==> config.mk <==
export PLATFORM = asap7
export DESIGN_NAME = mem_loader
export DESIGN_NICKNAME = d
export VERILOG_FILES = /design/src/rtl/sap_pkg.sv /design/src/rtl/mem_loader.sv
export SDC_FILE = /design/constraint.sdc
export NUM_CORES = 1
export LEC_CHECK = 0
export BUFFER_PORTS_ARGS = -buffer_cell BUFx3_ASAP7_75t_R
export CORE_MARGIN = 1
export CORE_UTILIZATION = 30
export CORNER = BC
export DETAILED_ROUTE_END_ITERATION = 12
export GPL_TIMING_DRIVEN = 0
export HOLD_SLACK_MARGIN = 10.0
export SKIP_LAST_GASP = 1
export SLEW_MARGIN = 20
export SYNTH_ARGS = -nofsm -noshare
export SYNTH_HDL_FRONTEND = slang
export SYNTH_SLANG_ARGS = --single-unit
==> constraint.sdc <==
# times in ps, capacitances in fF
create_clock -name clk -period 780 [get_ports clk]
set_clock_uncertainty 5 [all_clocks]
set_input_delay 78 -clock clk [delete_from_list [all_inputs] [get_ports clk]]
set_output_delay 78 -clock clk [all_outputs]
set_load 0.5 [all_outputs]
==> src/rtl/sap_pkg.sv <==
// Shared SAP-1 definitions: RAM geometry, loader sync byte, loader FSM states.
// Latency: n/a (constants and types only).
// Backpressure: n/a.
package sap_pkg;

  localparam int         RAM_DEPTH   = 16;
  localparam logic [7:0] LOADER_SYNC = 8'hA5;

  typedef enum logic [1:0] {
    S_SYNC = 2'd0,
    S_LEN  = 2'd1,
    S_DATA = 2'd2,
    S_CSUM = 2'd3
  } loader_state_e;

endpackage

==> src/rtl/mem_loader.sv <==
// Framed byte-stream loader (SYNC, LEN, data, CSUM) into SAP-1 program RAM; holds CPU until a good frame lands.
// Latency: RAM write one cycle after its data byte; done/err/cpu_hold update one cycle after the deciding byte.
// Backpressure: none, in_ready is tied high; in_valid low simply pauses the frame.
module mem_loader
  import sap_pkg::*;
#(
  parameter int                 ADDR_W = $clog2(RAM_DEPTH),
  parameter int                 DATA_W = 8,
  parameter logic [DATA_W-1:0]  SYNC   = LOADER_SYNC
) (
  input  logic              clk,
  input  logic              rst,
  input  logic [DATA_W-1:0] in_data,
  input  logic              in_valid,
  output logic              in_ready,
  output logic              ram_we,
  output logic [ADDR_W-1:0] ram_addr,
  output logic [DATA_W-1:0] ram_wdata,
  output logic              cpu_hold,
  output logic              done,
  output logic              err
);

  localparam int              DEPTH   = 2 ** ADDR_W;
  localparam logic [DATA_W:0] DEPTH_V = (DATA_W + 1)'(DEPTH);
  localparam logic [ADDR_W:0] ONE_REM = (ADDR_W + 1)'(1);

  loader_state_e     state;
  // One wider than the address so a full-depth LEN fits.
  logic [ADDR_W:0]   remain;
  logic [DATA_W-1:0] sum;
  logic [ADDR_W-1:0] addr;

  logic              len_bad;
  logic [DATA_W-1:0] sum_next;

  // The loader never stalls the host link.
  assign in_ready = 1'b1;

  // LEN must lie in 1..DEPTH; the running sum wraps at the word width.
  assign len_bad  = (in_data == '0) || ({1'b0, in_data} > DEPTH_V);
  assign sum_next = sum + in_data;

  // Frame FSM, counters, checksum and the registered RAM/status outputs.
  always_ff @(posedge clk or negedge rst) begin
    if (!rst) begin
      state     <= S_SYNC;
      remain    <= '0;
      sum       <= '0;
      addr      <= '0;
      ram_we    <= 1'b0;
      ram_addr  <= '0;
      ram_wdata <= '0;
      cpu_hold  <= 1'b1;
      done      <= 1'b0;
      err       <= 1'b0;
    end else begin
      ram_we <= 1'b0;
      if (in_valid) begin
        case (state)
          S_SYNC: begin
            // Anything but SYNC is line noise between frames.
            if (in_data == SYNC) begin
              state    <= S_LEN;
              done     <= 1'b0;
              err      <= 1'b0;
              cpu_hold <= 1'b1;
            end
          end
          S_LEN: begin
            if (len_bad) begin
              err   <= 1'b1;
              state <= S_SYNC;
            end else begin
              remain <= in_data[ADDR_W:0];
              sum    <= in_data;
              addr   <= '0;
              state  <= S_DATA;
            end
          end
          S_DATA: begin
            // A SYNC value here is payload, not a restart.
            ram_we    <= 1'b1;
            ram_addr  <= addr;
            ram_wdata <= in_data;
            sum       <= sum_next;
            addr      <= addr + 1'b1;
            remain    <= remain - ONE_REM;
            if (remain == ONE_REM) begin
              state <= S_CSUM;
            end
          end
          S_CSUM: begin
            // Partial writes of a rejected frame stay in RAM; the CPU stays held.
            if (sum_next == '0) begin
              done     <= 1'b1;
              cpu_hold <= 1'b0;
            end else begin
              err      <= 1'b1;
              cpu_hold <= 1'b1;
            end
            state <= S_SYNC;
          end
          default: state <= S_SYNC;
        endcase
      end
    end
  end

endmodule

After elaboration in Yosys (flattened, before gate mapping)
Index checks and enable logic that the tools add are counted.
{ "totals": {"reg_bits": 35, "input_bits": 11, "output_inout_bits": 17, "wordCells": 59} }
{ "op_classes": {"addsub": 3, "magnitude_cmp": 1, "eq_ne": 11, "n_mux": 21, "reduce_logical": 13} }
{ "op_table": {"columns": ["operator", "n"], "rows": [
  ["8-bit zero test", 2],
  ["8-bit one-hot mux with 2 select lines", 1],
  ["2-bit != test, second input constant", 6],
  ["5-bit one-hot mux with 2 select lines", 1],
  ["3-bit AND reduction", 3],
  ["8-bit adder", 1],
  ["8-bit equality test, second input constant", 1],
  ["8-bit by 5-bit > comparator with 1-bit output, second input constant", 1],
  ["1-bit 2-to-1 mux", 8],
  ["8-bit 2-to-1 mux", 1],
  ["2-bit one-hot mux with 4 select lines", 1],
  ["4-bit one-hot mux with 2 select lines", 1],
  ["2-bit 2-to-1 mux", 3],
  ["5-bit by 1-bit equality test with 1-bit output, second input constant", 1],
  ["5-bit 2-to-1 mux", 1],
  ["5-bit AND reduction", 1],
  ["5-bit by 1-bit subtractor with 5-bit output, second input constant", 1],
  ["4-bit by 1-bit adder with 4-bit output, second input constant", 1],
  ["2-bit equality test, second input constant", 2],
  ["4-bit 2-to-1 mux", 1],
  ["1-bit one-hot mux with 2 select lines", 2],
  ["4-bit AND reduction", 1],
  ["2-bit nonzero test", 2],
  ["1-bit one-hot mux with 3 select lines", 1],
  ["other kinds (5)", 5]
]} }

Longest topological paths before layout
Gate-level depths: netlist of the first run.
{ "depth": {"ltp_word": 4, "ltp_mapped": 10, "ltp_nobuf": 10} }

Least setup slack after synthesis of the first run
Ideal clock, no wire load.
{ "synth_timing": {"kind": "in2reg", "startpoint": "input port in_data[0]", "endpoint": "register done", "setup_ps": 14.6, "t_arrival_ps": 273.2, "t_required_ps": 760.4, "slack_ps": 487.1, "cell_stages": 10, "path_buffers": 1, "cell_sequence": "BUFx6f AND2x2 FAx1 INVx1 MAJx2 MAJx2 XNOR2x2 AND4x1 AND5x1 OA21x2"} }
{ "synth_via": {"elab_chain_cells": 4, "elab_cells_between_ends": 6, "classes_between": "add/sub: 1; eq/ne: 3; reduce/logical: 2"} }
{ "synth_rtl": {"columns": ["element", "line", "text"], "rows": [
  ["start, declared", "mem_loader.sv:13", "input logic [DATA_W-1:0] in_data,"],
  ["8-bit adder", "mem_loader.sv:42", "assign sum_next = sum + in_data;"],
  ["8-bit zero test", "mem_loader.sv:95", "if (sum_next == '0) begin"],
  ["2-bit != test (no source line)", null, null],
  ["4-bit AND reduction (no source line) *", null, null],
  ["end signal, assigned", "mem_loader.sv:55", "done <= 1'b0;"],
  ["end signal, assigned", "mem_loader.sv:65", "done <= 1'b0;"],
  ["end signal, assigned", "mem_loader.sv:96", "done <= 1'b1;"],
  ["end, declared", "mem_loader.sv:20", "output logic done,"]
]} }
Every way passes the cells marked *; elsewhere a longest branch is shown, timed or not.
A chain may end at the register's enable or synchronous reset.

Final worst setup path of the first run
{ "layout_timing": {"startpoint": "register sum[0]", "endpoint": "register done"} }
{ "layout_via": {"elab_chain_cells": 4} }
{ "layout_rtl": {"columns": ["element", "line", "text"], "rows": [
  ["start, declared", "mem_loader.sv:31", "logic [DATA_W-1:0] sum;"],
  ["start signal, assigned", "mem_loader.sv:76", "sum <= in_data;"],
  ["start signal, assigned", "mem_loader.sv:86", "sum <= sum_next;"],
  ["8-bit adder", "mem_loader.sv:42", null],
  ["8-bit zero test", "mem_loader.sv:95", null],
  ["2-bit != test (no source line)", null, null],
  ["4-bit AND reduction (no source line)", null, null]
]} }
No other way between the ends.

==> flow_metrics.py, run 1 <==
metrics = {
    "global_routing": {
        "grtUsagem4": 0.0204,
        "grt_use_total": 0.0531,
        "grt_pass1_wl_mm": 1.12,
        "grt_most_used_layer": "M2",
        "overflow": 0,
        "grt_max_degree": 36,
        "grt_pass1_vias": 2271,
        "m2_usage": 0.125,
        "m3_usage": 0.103,
    },
    "setup_path": {
        "worstPathRequired_ps": 804,
        "path_cells": "INVx1 -> AND2x2 -> FAx1 -> INVx1 -> MAJx2 -> MAJx2 -> XNOR2x2 -> AND4x1 -> AND5x1 -> OA21x2",
        "r2r_setup_slack_ps": 497,
        "crit_slowest_cell": "DFFASRHQNx1",
        "crit_end": "done$_DFFE_PN0P_",
        "r2r.worst_path.cells": 10,
        "critPathLaunch": "sum[0]$_DFFE_PN0P_",
        "startpoint_type": "register",
        "end_kind": "register",
        "rr_endpoint": "done$_DFFE_PN0P_",
        "criticalPathCategory": "register to register",
        "reg2reg_from": "sum[0]$_DFFE_PN0P_",
        "slowest_delay_ps": 54,
        "arrival_ps": 306,
        "path_max_fanout": 5,
    },
    "placement": {
        "dpl.hpwl_um": 514,
        "portBuffers": 21,
        "routabilityCongestion": 0.531,
        "pre_cts_slack_ps": 474,
    },
    "logic_synthesis": {
        "yosys.area.top_type_share": 0.382,
        "syn_avg_cell_area_um2": 0.135,
        "synth_cell_type_count": 38,
        "synth_cells": 257,
        "ys_seq_area_frac": 0.382,
        "synth-seq-cells": 35,
        "syn_area_um2": 34.7,
        "yosysTopAreaCell": "DFFASRHQNx1",
        "synth-warning-count": 1,
        "ys_top_cells_by_area": "DFFASRHQNx1 (38%), AO21x1 (6.3%), INVx1 (4.7%), XNOR2x2 (4.6%), OA21x2 (4.4%)",
    },
    "finish": {
        "utilization": 0.368,
        "n_fill_cell": 547,
        "layout_commonest_cell": "INVx1",
        "diodes": 0,
        "area_growth_syn_to_layout_pct": 19.1,
        "layout_common_cells": "INVx1 (37), TIEHIx1 (36), DFFASRHQNx1 (35)",
        "fin_nets": 332,
        "multiInputGateArea_um2": 18.1,
        "drive_gt1_frac": 0.330,
        "ff_latch_area_um2": 13.3,
    },
    "cts": {
        "post-cts-setup-buffer-count": 0,
        "root_buffer": "BUFx4",
        "path_clk_slew_ps": 18,
        "insertion_delay_ps": 42,
        "cts_made_buffers": 5,
        "hold_buffers": 0,
        "cts_tree": "done",
        "cts.htree.levels": 2,
        "clock_sinks": 35,
        "post_cts_resized": 0,
        "cts_max_path_buffers": 2,
    },
    "sta": {
        "relSlewSlack": 0.737,
        "tightest_slew_ps": 84.3,
        "finalSetupViolCount": 0,
        "post-route-period-util": 0.362,
        "finalMaxSlewViolations": 0,
        "setup_tns_ps": 0,
        "hold_viol_final": 0,
        "fmax_mhz": 3540,
        "fin_crit_ps": 283,
        "rsz0062_at_grt": "no",
        "setup_ws_ps": 497,
    },
    "floorplanning": {
        "num_rows": 39,
        "start_util": 0.309,
        "io_pins": 28,
        "core-area_um2": 113,
        "die_y_um": 12.8,
        "dieArea_um2": 163,
        "die_w_um": 12.8,
    },
    "route": {
        "dr.pass1.iters": 4,
        "wirelength_um": 690,
        "postRouteAntennaNets": 0,
        "drt_iter0_markers": 76,
        "drt-vias-per-instance": 6.23,
        "wl_per_cell_um": 1.73,
        "drc": 0,
        "vias": 2487,
    },
    "pwr": {
        "pwr-share-comb": 0.591,
        "p_int_mw": 0.283,
        "power_frac_seq": 0.291,
        "switchingPower_mw": 0.183,
        "power.total_mw": 0.466,
        "p_sw_frac": 0.393,
        "p_leak_nw": 21.0,
        "vdd_ir_drop_max_v": 0.00329,
        "powerDensity_nw_per_um2": 11300,
        "power.clock.fraction": 0.118,
    },
    "min_path": {
        "hold_class": "input pin to async pin",
    },
    "outcome": {
        "status": "completed",
    },
    "flow_run": {
        "max_cap_violations": 0,
    },
}
[state kept, by name (all words and copies together), names as in the netlist, 2 cells and up]
signal     flops
addr           4
ram_addr       4
ram_wdata      8
remain         5
state          2
sum            8
[how the worst min path moves through the flow]
stage          slack (ps)  cells after the start               endpoint                  start
3_3_place_gp           40                      1     sum[7]$_DFFE_PN0P_     sum[7]$_DFFE_PN0P_
5_1_grt                40                      1     sum[2]$_DFFE_PN0P_                    rst
2_1_floorplan          38                      1  remain[1]$_DFFE_PN0P_  remain[1]$_DFFE_PN0P_
6_report               38                      1     sum[3]$_DFFE_PN0P_                    rst
3_5_place_dp           40                      1  remain[1]$_DFFE_PN0P_  remain[1]$_DFFE_PN0P_
4_1_cts                40                      1     sum[3]$_DFFE_PN0P_                    rst
[synthesized netlist by cell type (all sizes together)]
master / instances
MAJ: 3
AO221: 3
AOI21: 5
AND5: 5
OAI21: 5
AOI221: 1
OA211: 7
NAND2: 17
INV: 41
AO32: 3
AND2: 16
OR4: 3
XNOR2: 11
AO22: 2
OA21: 15
OAI22: 7
OR3: 10
TIEHI: 1
AO21: 25
AOI22: 2
BUF: 16
FA: 1
NOR2: 3
AOI211: 1
NAND3: 1
DFFASRHQN: 35
AND4: 5
AND3: 10
XOR2: 3
[area by class of cell]
class                           instances  share of cell area
Buffer                                 16              0.0349
Clock buffer                            7              0.0222
Clock inverter                          1             0.00176
Inverter                               41              0.0455
Multi-Input combinational cell        164               0.438
Sequential cell                        35               0.321
Tap cell                               78              0.0550
Tie cell                               36              0.0381
Timing Repair Buffer                   21              0.0444
[logic make-up (layout without fill, tap and decap cells)]
kind of cell	Yosys count	count (layout)	synth area share
AOI/OAI and AO/OA	76	76	0.243
xor gates and xnor gates	14	14	0.0650
adders and majority gates	4	4	0.0172
buffers and inverters	57	86	0.0957
DFF	35	35	0.382
other	1	36	0.00126
and+or+nand+nor	70	70	0.196
[critical path, delay by kind of cell, from the launching register on]
family	cells	cell delay (ps)
flops	1	54
xor+xnor	1	21
buf+inv	2	26
simple gates	3	76
fa+ha+maj	3	71
compound gates	1	16
[through the flow]
stage | std cells | hold slack (ps) | area, um^2
after floorplan | 292 | 37.7 | 36.3
after global placement | 391 | 40.4 | 40.4
after detailed placement | 391 | 39.7 | 40.4
after CTS | 399 | 40.2 | 41.4
after global routing | 399 | 39.6 | 41.4
final | 399 | 37.5 | 41.4
[per-layer routing]
metal | wire (um) | share of wire | vias to the layer above
M1 | - | - | 963
M6 | 0 | 0 | 0
M2 | 284 | 0.41 | 1395
M7 | 0 | 0 | -
M4 | 67 | 0.097 | 15
M5 | 17 | 0.025 | 0
M3 | 320 | 0.46 | 114
[power by group through the flow]
stage | combinational (mW) | clock, mW | sequential, mW
final | 0.276 | 0.0548 | 0.136
after global routing | 0.289 | 0.0570 | 0.138
after CTS | 0.277 | 0.0554 | 0.136
after detailed placement | 0.276 | 0 | 0.138
after global placement | 0.274 | 0 | 0.137
after floorplan | 0.233 | 0 | 0.135
Power figures use the tool's default switching activity.
==> run 2, diff against run 1 <==
ABC_AREA = 1   (was not set)
clock period = 290 ps   (was 780 ps; I/O delays follow)
==> run 2 against run 1 <==
Routed wire length is 1.7% higher. Utilization grew 0.25 points. Global-route usage is essentially flat. First-iteration DRC count is 41% lower. Clock power rose to 2.6 times the previous value. Maximum frequency up 20%. Total power rose to 2.7 times the previous value. Critical endpoint is now cpu_hold$_DFFE_PN1P_.
==> flow_metrics.py, run 2 <==
metrics = {
    "outcome": {
        "status": "completed",
    },
    "setup_path": {
        "path_max_fanout": 3,
        "crit_slowest_cell": "FAx1",
        "worstPathRequired_ps": 313,
        "r2r.worst_path.cells": 9,
        "path_cells": "NOR2x1 -> FAx1 -> NAND3x1 -> NOR2x1 -> OAI21x1 -> NOR2x1 -> NAND3x1 -> NOR2x2 -> AOI21x1",
        "critPathLaunch": "sum[0]$_DFFE_PN0P_",
        "arrival_ps": 258,
        "criticalPathCategory": "register to register",
        "crit_end": "cpu_hold$_DFFE_PN1P_",
        "end_kind": "register",
        "cpMostUsedCell": "NOR2x1",
        "r2r_setup_slack_ps": 55,
        "rr_endpoint": "cpu_hold$_DFFE_PN1P_",
        "reg2reg_from": "sum[0]$_DFFE_PN0P_",
        "startpoint_type": "register",
        "slowest_delay_ps": 53,
    },
    "floorplanning": {
        "num_rows": 40,
        "die_w_um": 13.1,
        "start_util": 0.309,
        "die_y_um": 13.1,
        "core-area_um2": 120,
        "io_pins": 28,
        "dieArea_um2": 172,
    },
    "pwr": {
        "power.clock.fraction": 0.111,
        "p_sw_frac": 0.430,
        "powerDensity_nw_per_um2": 28500,
        "p_leak_nw": 23.2,
        "vdd_ir_drop_max_v": 0.00990,
        "power_frac_seq": 0.282,
        "p_int_mw": 0.719,
        "pwr-share-comb": 0.607,
        "switchingPower_mw": 0.543,
    },
    "logic_synthesis": {
        "synth_cells": 285,
        "yosys.area.top_type_share": 0.359,
        "syn_area_um2": 37.0,
        "synth-seq-cells": 35,
        "synthArstFlopShare": 1.00,
        "yosysMostFrequentCell": "INVx1",
        "ys_top_cells_by_area": "DFFASRHQNx1 (36%), NOR2x1 (6.4%), AO21x1 (6.2%), INVx1 (5.4%), NAND2x1 (5.4%)",
        "synth_cell_type_count": 36,
        "synthTopCellsByCount": "INVx1 (46), DFFASRHQNx1 (35), NOR2x1 (27)",
        "yosysTopAreaCell": "DFFASRHQNx1",
        "synth-warning-count": 1,
        "synth_ff_type": "DFFASRHQNx1",
        "ys_seq_area_frac": 0.359,
        "syn_avg_cell_area_um2": 0.130,
    },
    "flow_run": {
        "max_cap_violations": 0,
    },
    "global_routing": {
        "grt_max_degree": 35,
        "grt_pass1_vias": 2345,
        "overflow": 0,
        "grt_pass1_wl_mm": 1.15,
        "grt_use_total": 0.0529,
    },
    "finish": {
        "drive_gt1_frac": 0.293,
        "multiInputGateArea_um2": 19.1,
        "layout_commonest_cell": "INVx1",
        "reg_top3": "ram_wdata: 8 flops, sum: 8 flops, remain: 5 flops",
        "area_growth_syn_to_layout_pct": 19.6,
        "fin_nets": 369,
        "final_cells": 438,
        "diodes": 0,
        "ff_latch_area_um2": 13.3,
        "layout_common_cells": "INVx1 (46), TIEHIx1 (36), DFFASRHQNx1 (35)",
        "n_fill_cell": 597,
    },
    "sta": {
        "setup_ws_ps": 55.5,
        "rsz0062_at_grt": "no",
        "post-route-period-util": 0.809,
        "relSlewSlack": 0.648,
        "hold_viol_final": 0,
        "setup_tns_ps": 0,
        "tightest_slew_ps": 113,
        "finalMaxSlewViolations": 0,
        "fin_crit_ps": 235,
        "fmax_mhz": 4260,
        "finalSetupViolCount": 0,
    },
    "route": {
        "drc": 0,
        "dr.pass1.iters": 3,
        "wirelength_um": 702,
        "drt-vias-per-instance": 5.73,
        "postRouteAntennaNets": 0,
        "vias": 2509,
        "wl_per_cell_um": 1.60,
        "drt_iter0_markers": 45,
    },
    "cts": {
        "root_buffer": "BUFx4",
        "insertion_delay_ps": 42,
        "post-cts-setup-buffer-count": 0,
        "hold_buffers": 10,
        "cts.htree.levels": 2,
        "post_cts_resized": 0,
        "path_clk_slew_ps": 18,
        "cts_made_buffers": 5,
        "cts_tree": "done",
        "cts_max_path_buffers": 2,
        "clock_sinks": 35,
    },
    "placement": {
        "place_inst": 420,
        "portBuffers": 20,
        "pre_cts_slack_ps": 53.8,
        "routabilityCongestion": 0.536,
        "dpl.hpwl_um": 546,
    },
    "min_path": {
        "worstHoldPathCells": 3,
        "hold_class": "input pin to register",
    },
}
run 2: layout make-up:
cell class                      count  share of cell area
Buffer                             17              0.0435
Tie cell                           36              0.0356
Inverter                           54              0.0606
Clock inverter                      2             0.00396
Tap cell                           80              0.0527
Multi-Input combinational cell    178               0.431
Timing Repair Buffer               30              0.0560
Sequential cell                    35               0.300
Clock buffer                        6              0.0168
run 2: power by group through the flow:
stage | clock network, mW | logic, mW | registers [mW]
final | 0.140 | 0.766 | 0.356
after global routing | 0.147 | 0.804 | 0.362
after CTS | 0.143 | 0.771 | 0.356
after detailed placement | 0 | 0.766 | 0.361
after global placement | 0 | 0.761 | 0.361
after floorplan | 0 | 0.655 | 0.355
run 2: cells by family after synthesis:
family                   count (synthesis)  synth area share
AND/OR/NAND/NOR                         93             0.246
buffers and inverters                   71             0.125
AO/OA/AOI/OAI                           67             0.191
flip-flops                              35             0.359
XOR/XNOR                                16            0.0694
adder cells (fa/ha/maj)                  2           0.00907
other                                    1           0.00118
run 2: layer usage:
| layer | wire, um | vias to the layer above | track usage |
|---|---|---|---|
| M7 | 0 | - | 0 |
| M6 | 0 | 0 | 0 |
| M5 | 17 | 0 | 0.0108 |
| M4 | 54 | 17 | 0.0159 |
| M3 | 340 | 100 | 0.106 |
| M2 | 289 | 1388 | 0.126 |
| M1 | - | 1004 | - |
run 2: per-stage QoR:
| stage | total power, mW | hold WS (ps) | instance area, um^2 | utilization |
|---|---|---|---|---|
| after detailed placement | 1.13 | 34.0 | 42.6 | 0.356 |
| after global routing | 1.31 | 11.1 | 44.2 | 0.370 |
| after floorplan | 1.01 | -1.79 | 38.5 | - |
| final | 1.26 | 11.0 | 44.2 | 0.370 |
| after CTS | 1.27 | 10.3 | 44.2 | 0.370 |
| after global placement | 1.12 | 33.2 | 42.6 | 0.356 |
run 2: worst max-delay path: cells and delay by family, from the launching register on:
kind,cells,cell delay (ps)
simple gates,6,93
fa+ha+maj,1,53
flops,1,50
compound gates,2,17
run 2: how the worst min path moves through the flow:
| stage | to | from | slack [ps] |
|---|---|---|---|
| CTS | ram_wdata[5]$_DFFE_PN0P_ | in_data[5] | 10 |
| global route | ram_wdata[4]$_DFFE_PN0P_ | in_data[4] | 11 |
| global placement | addr[3]$_DFFE_PN0P_ | addr[3]$_DFFE_PN0P_ | 33 |
| floorplan | cpu_hold$_DFFE_PN1P_ | rst | -2 |
| finish | ram_wdata[4]$_DFFE_PN0P_ | in_data[4] | 11 |
| detailed placement | addr[3]$_DFFE_PN0P_ | addr[3]$_DFFE_PN0P_ | 34 |
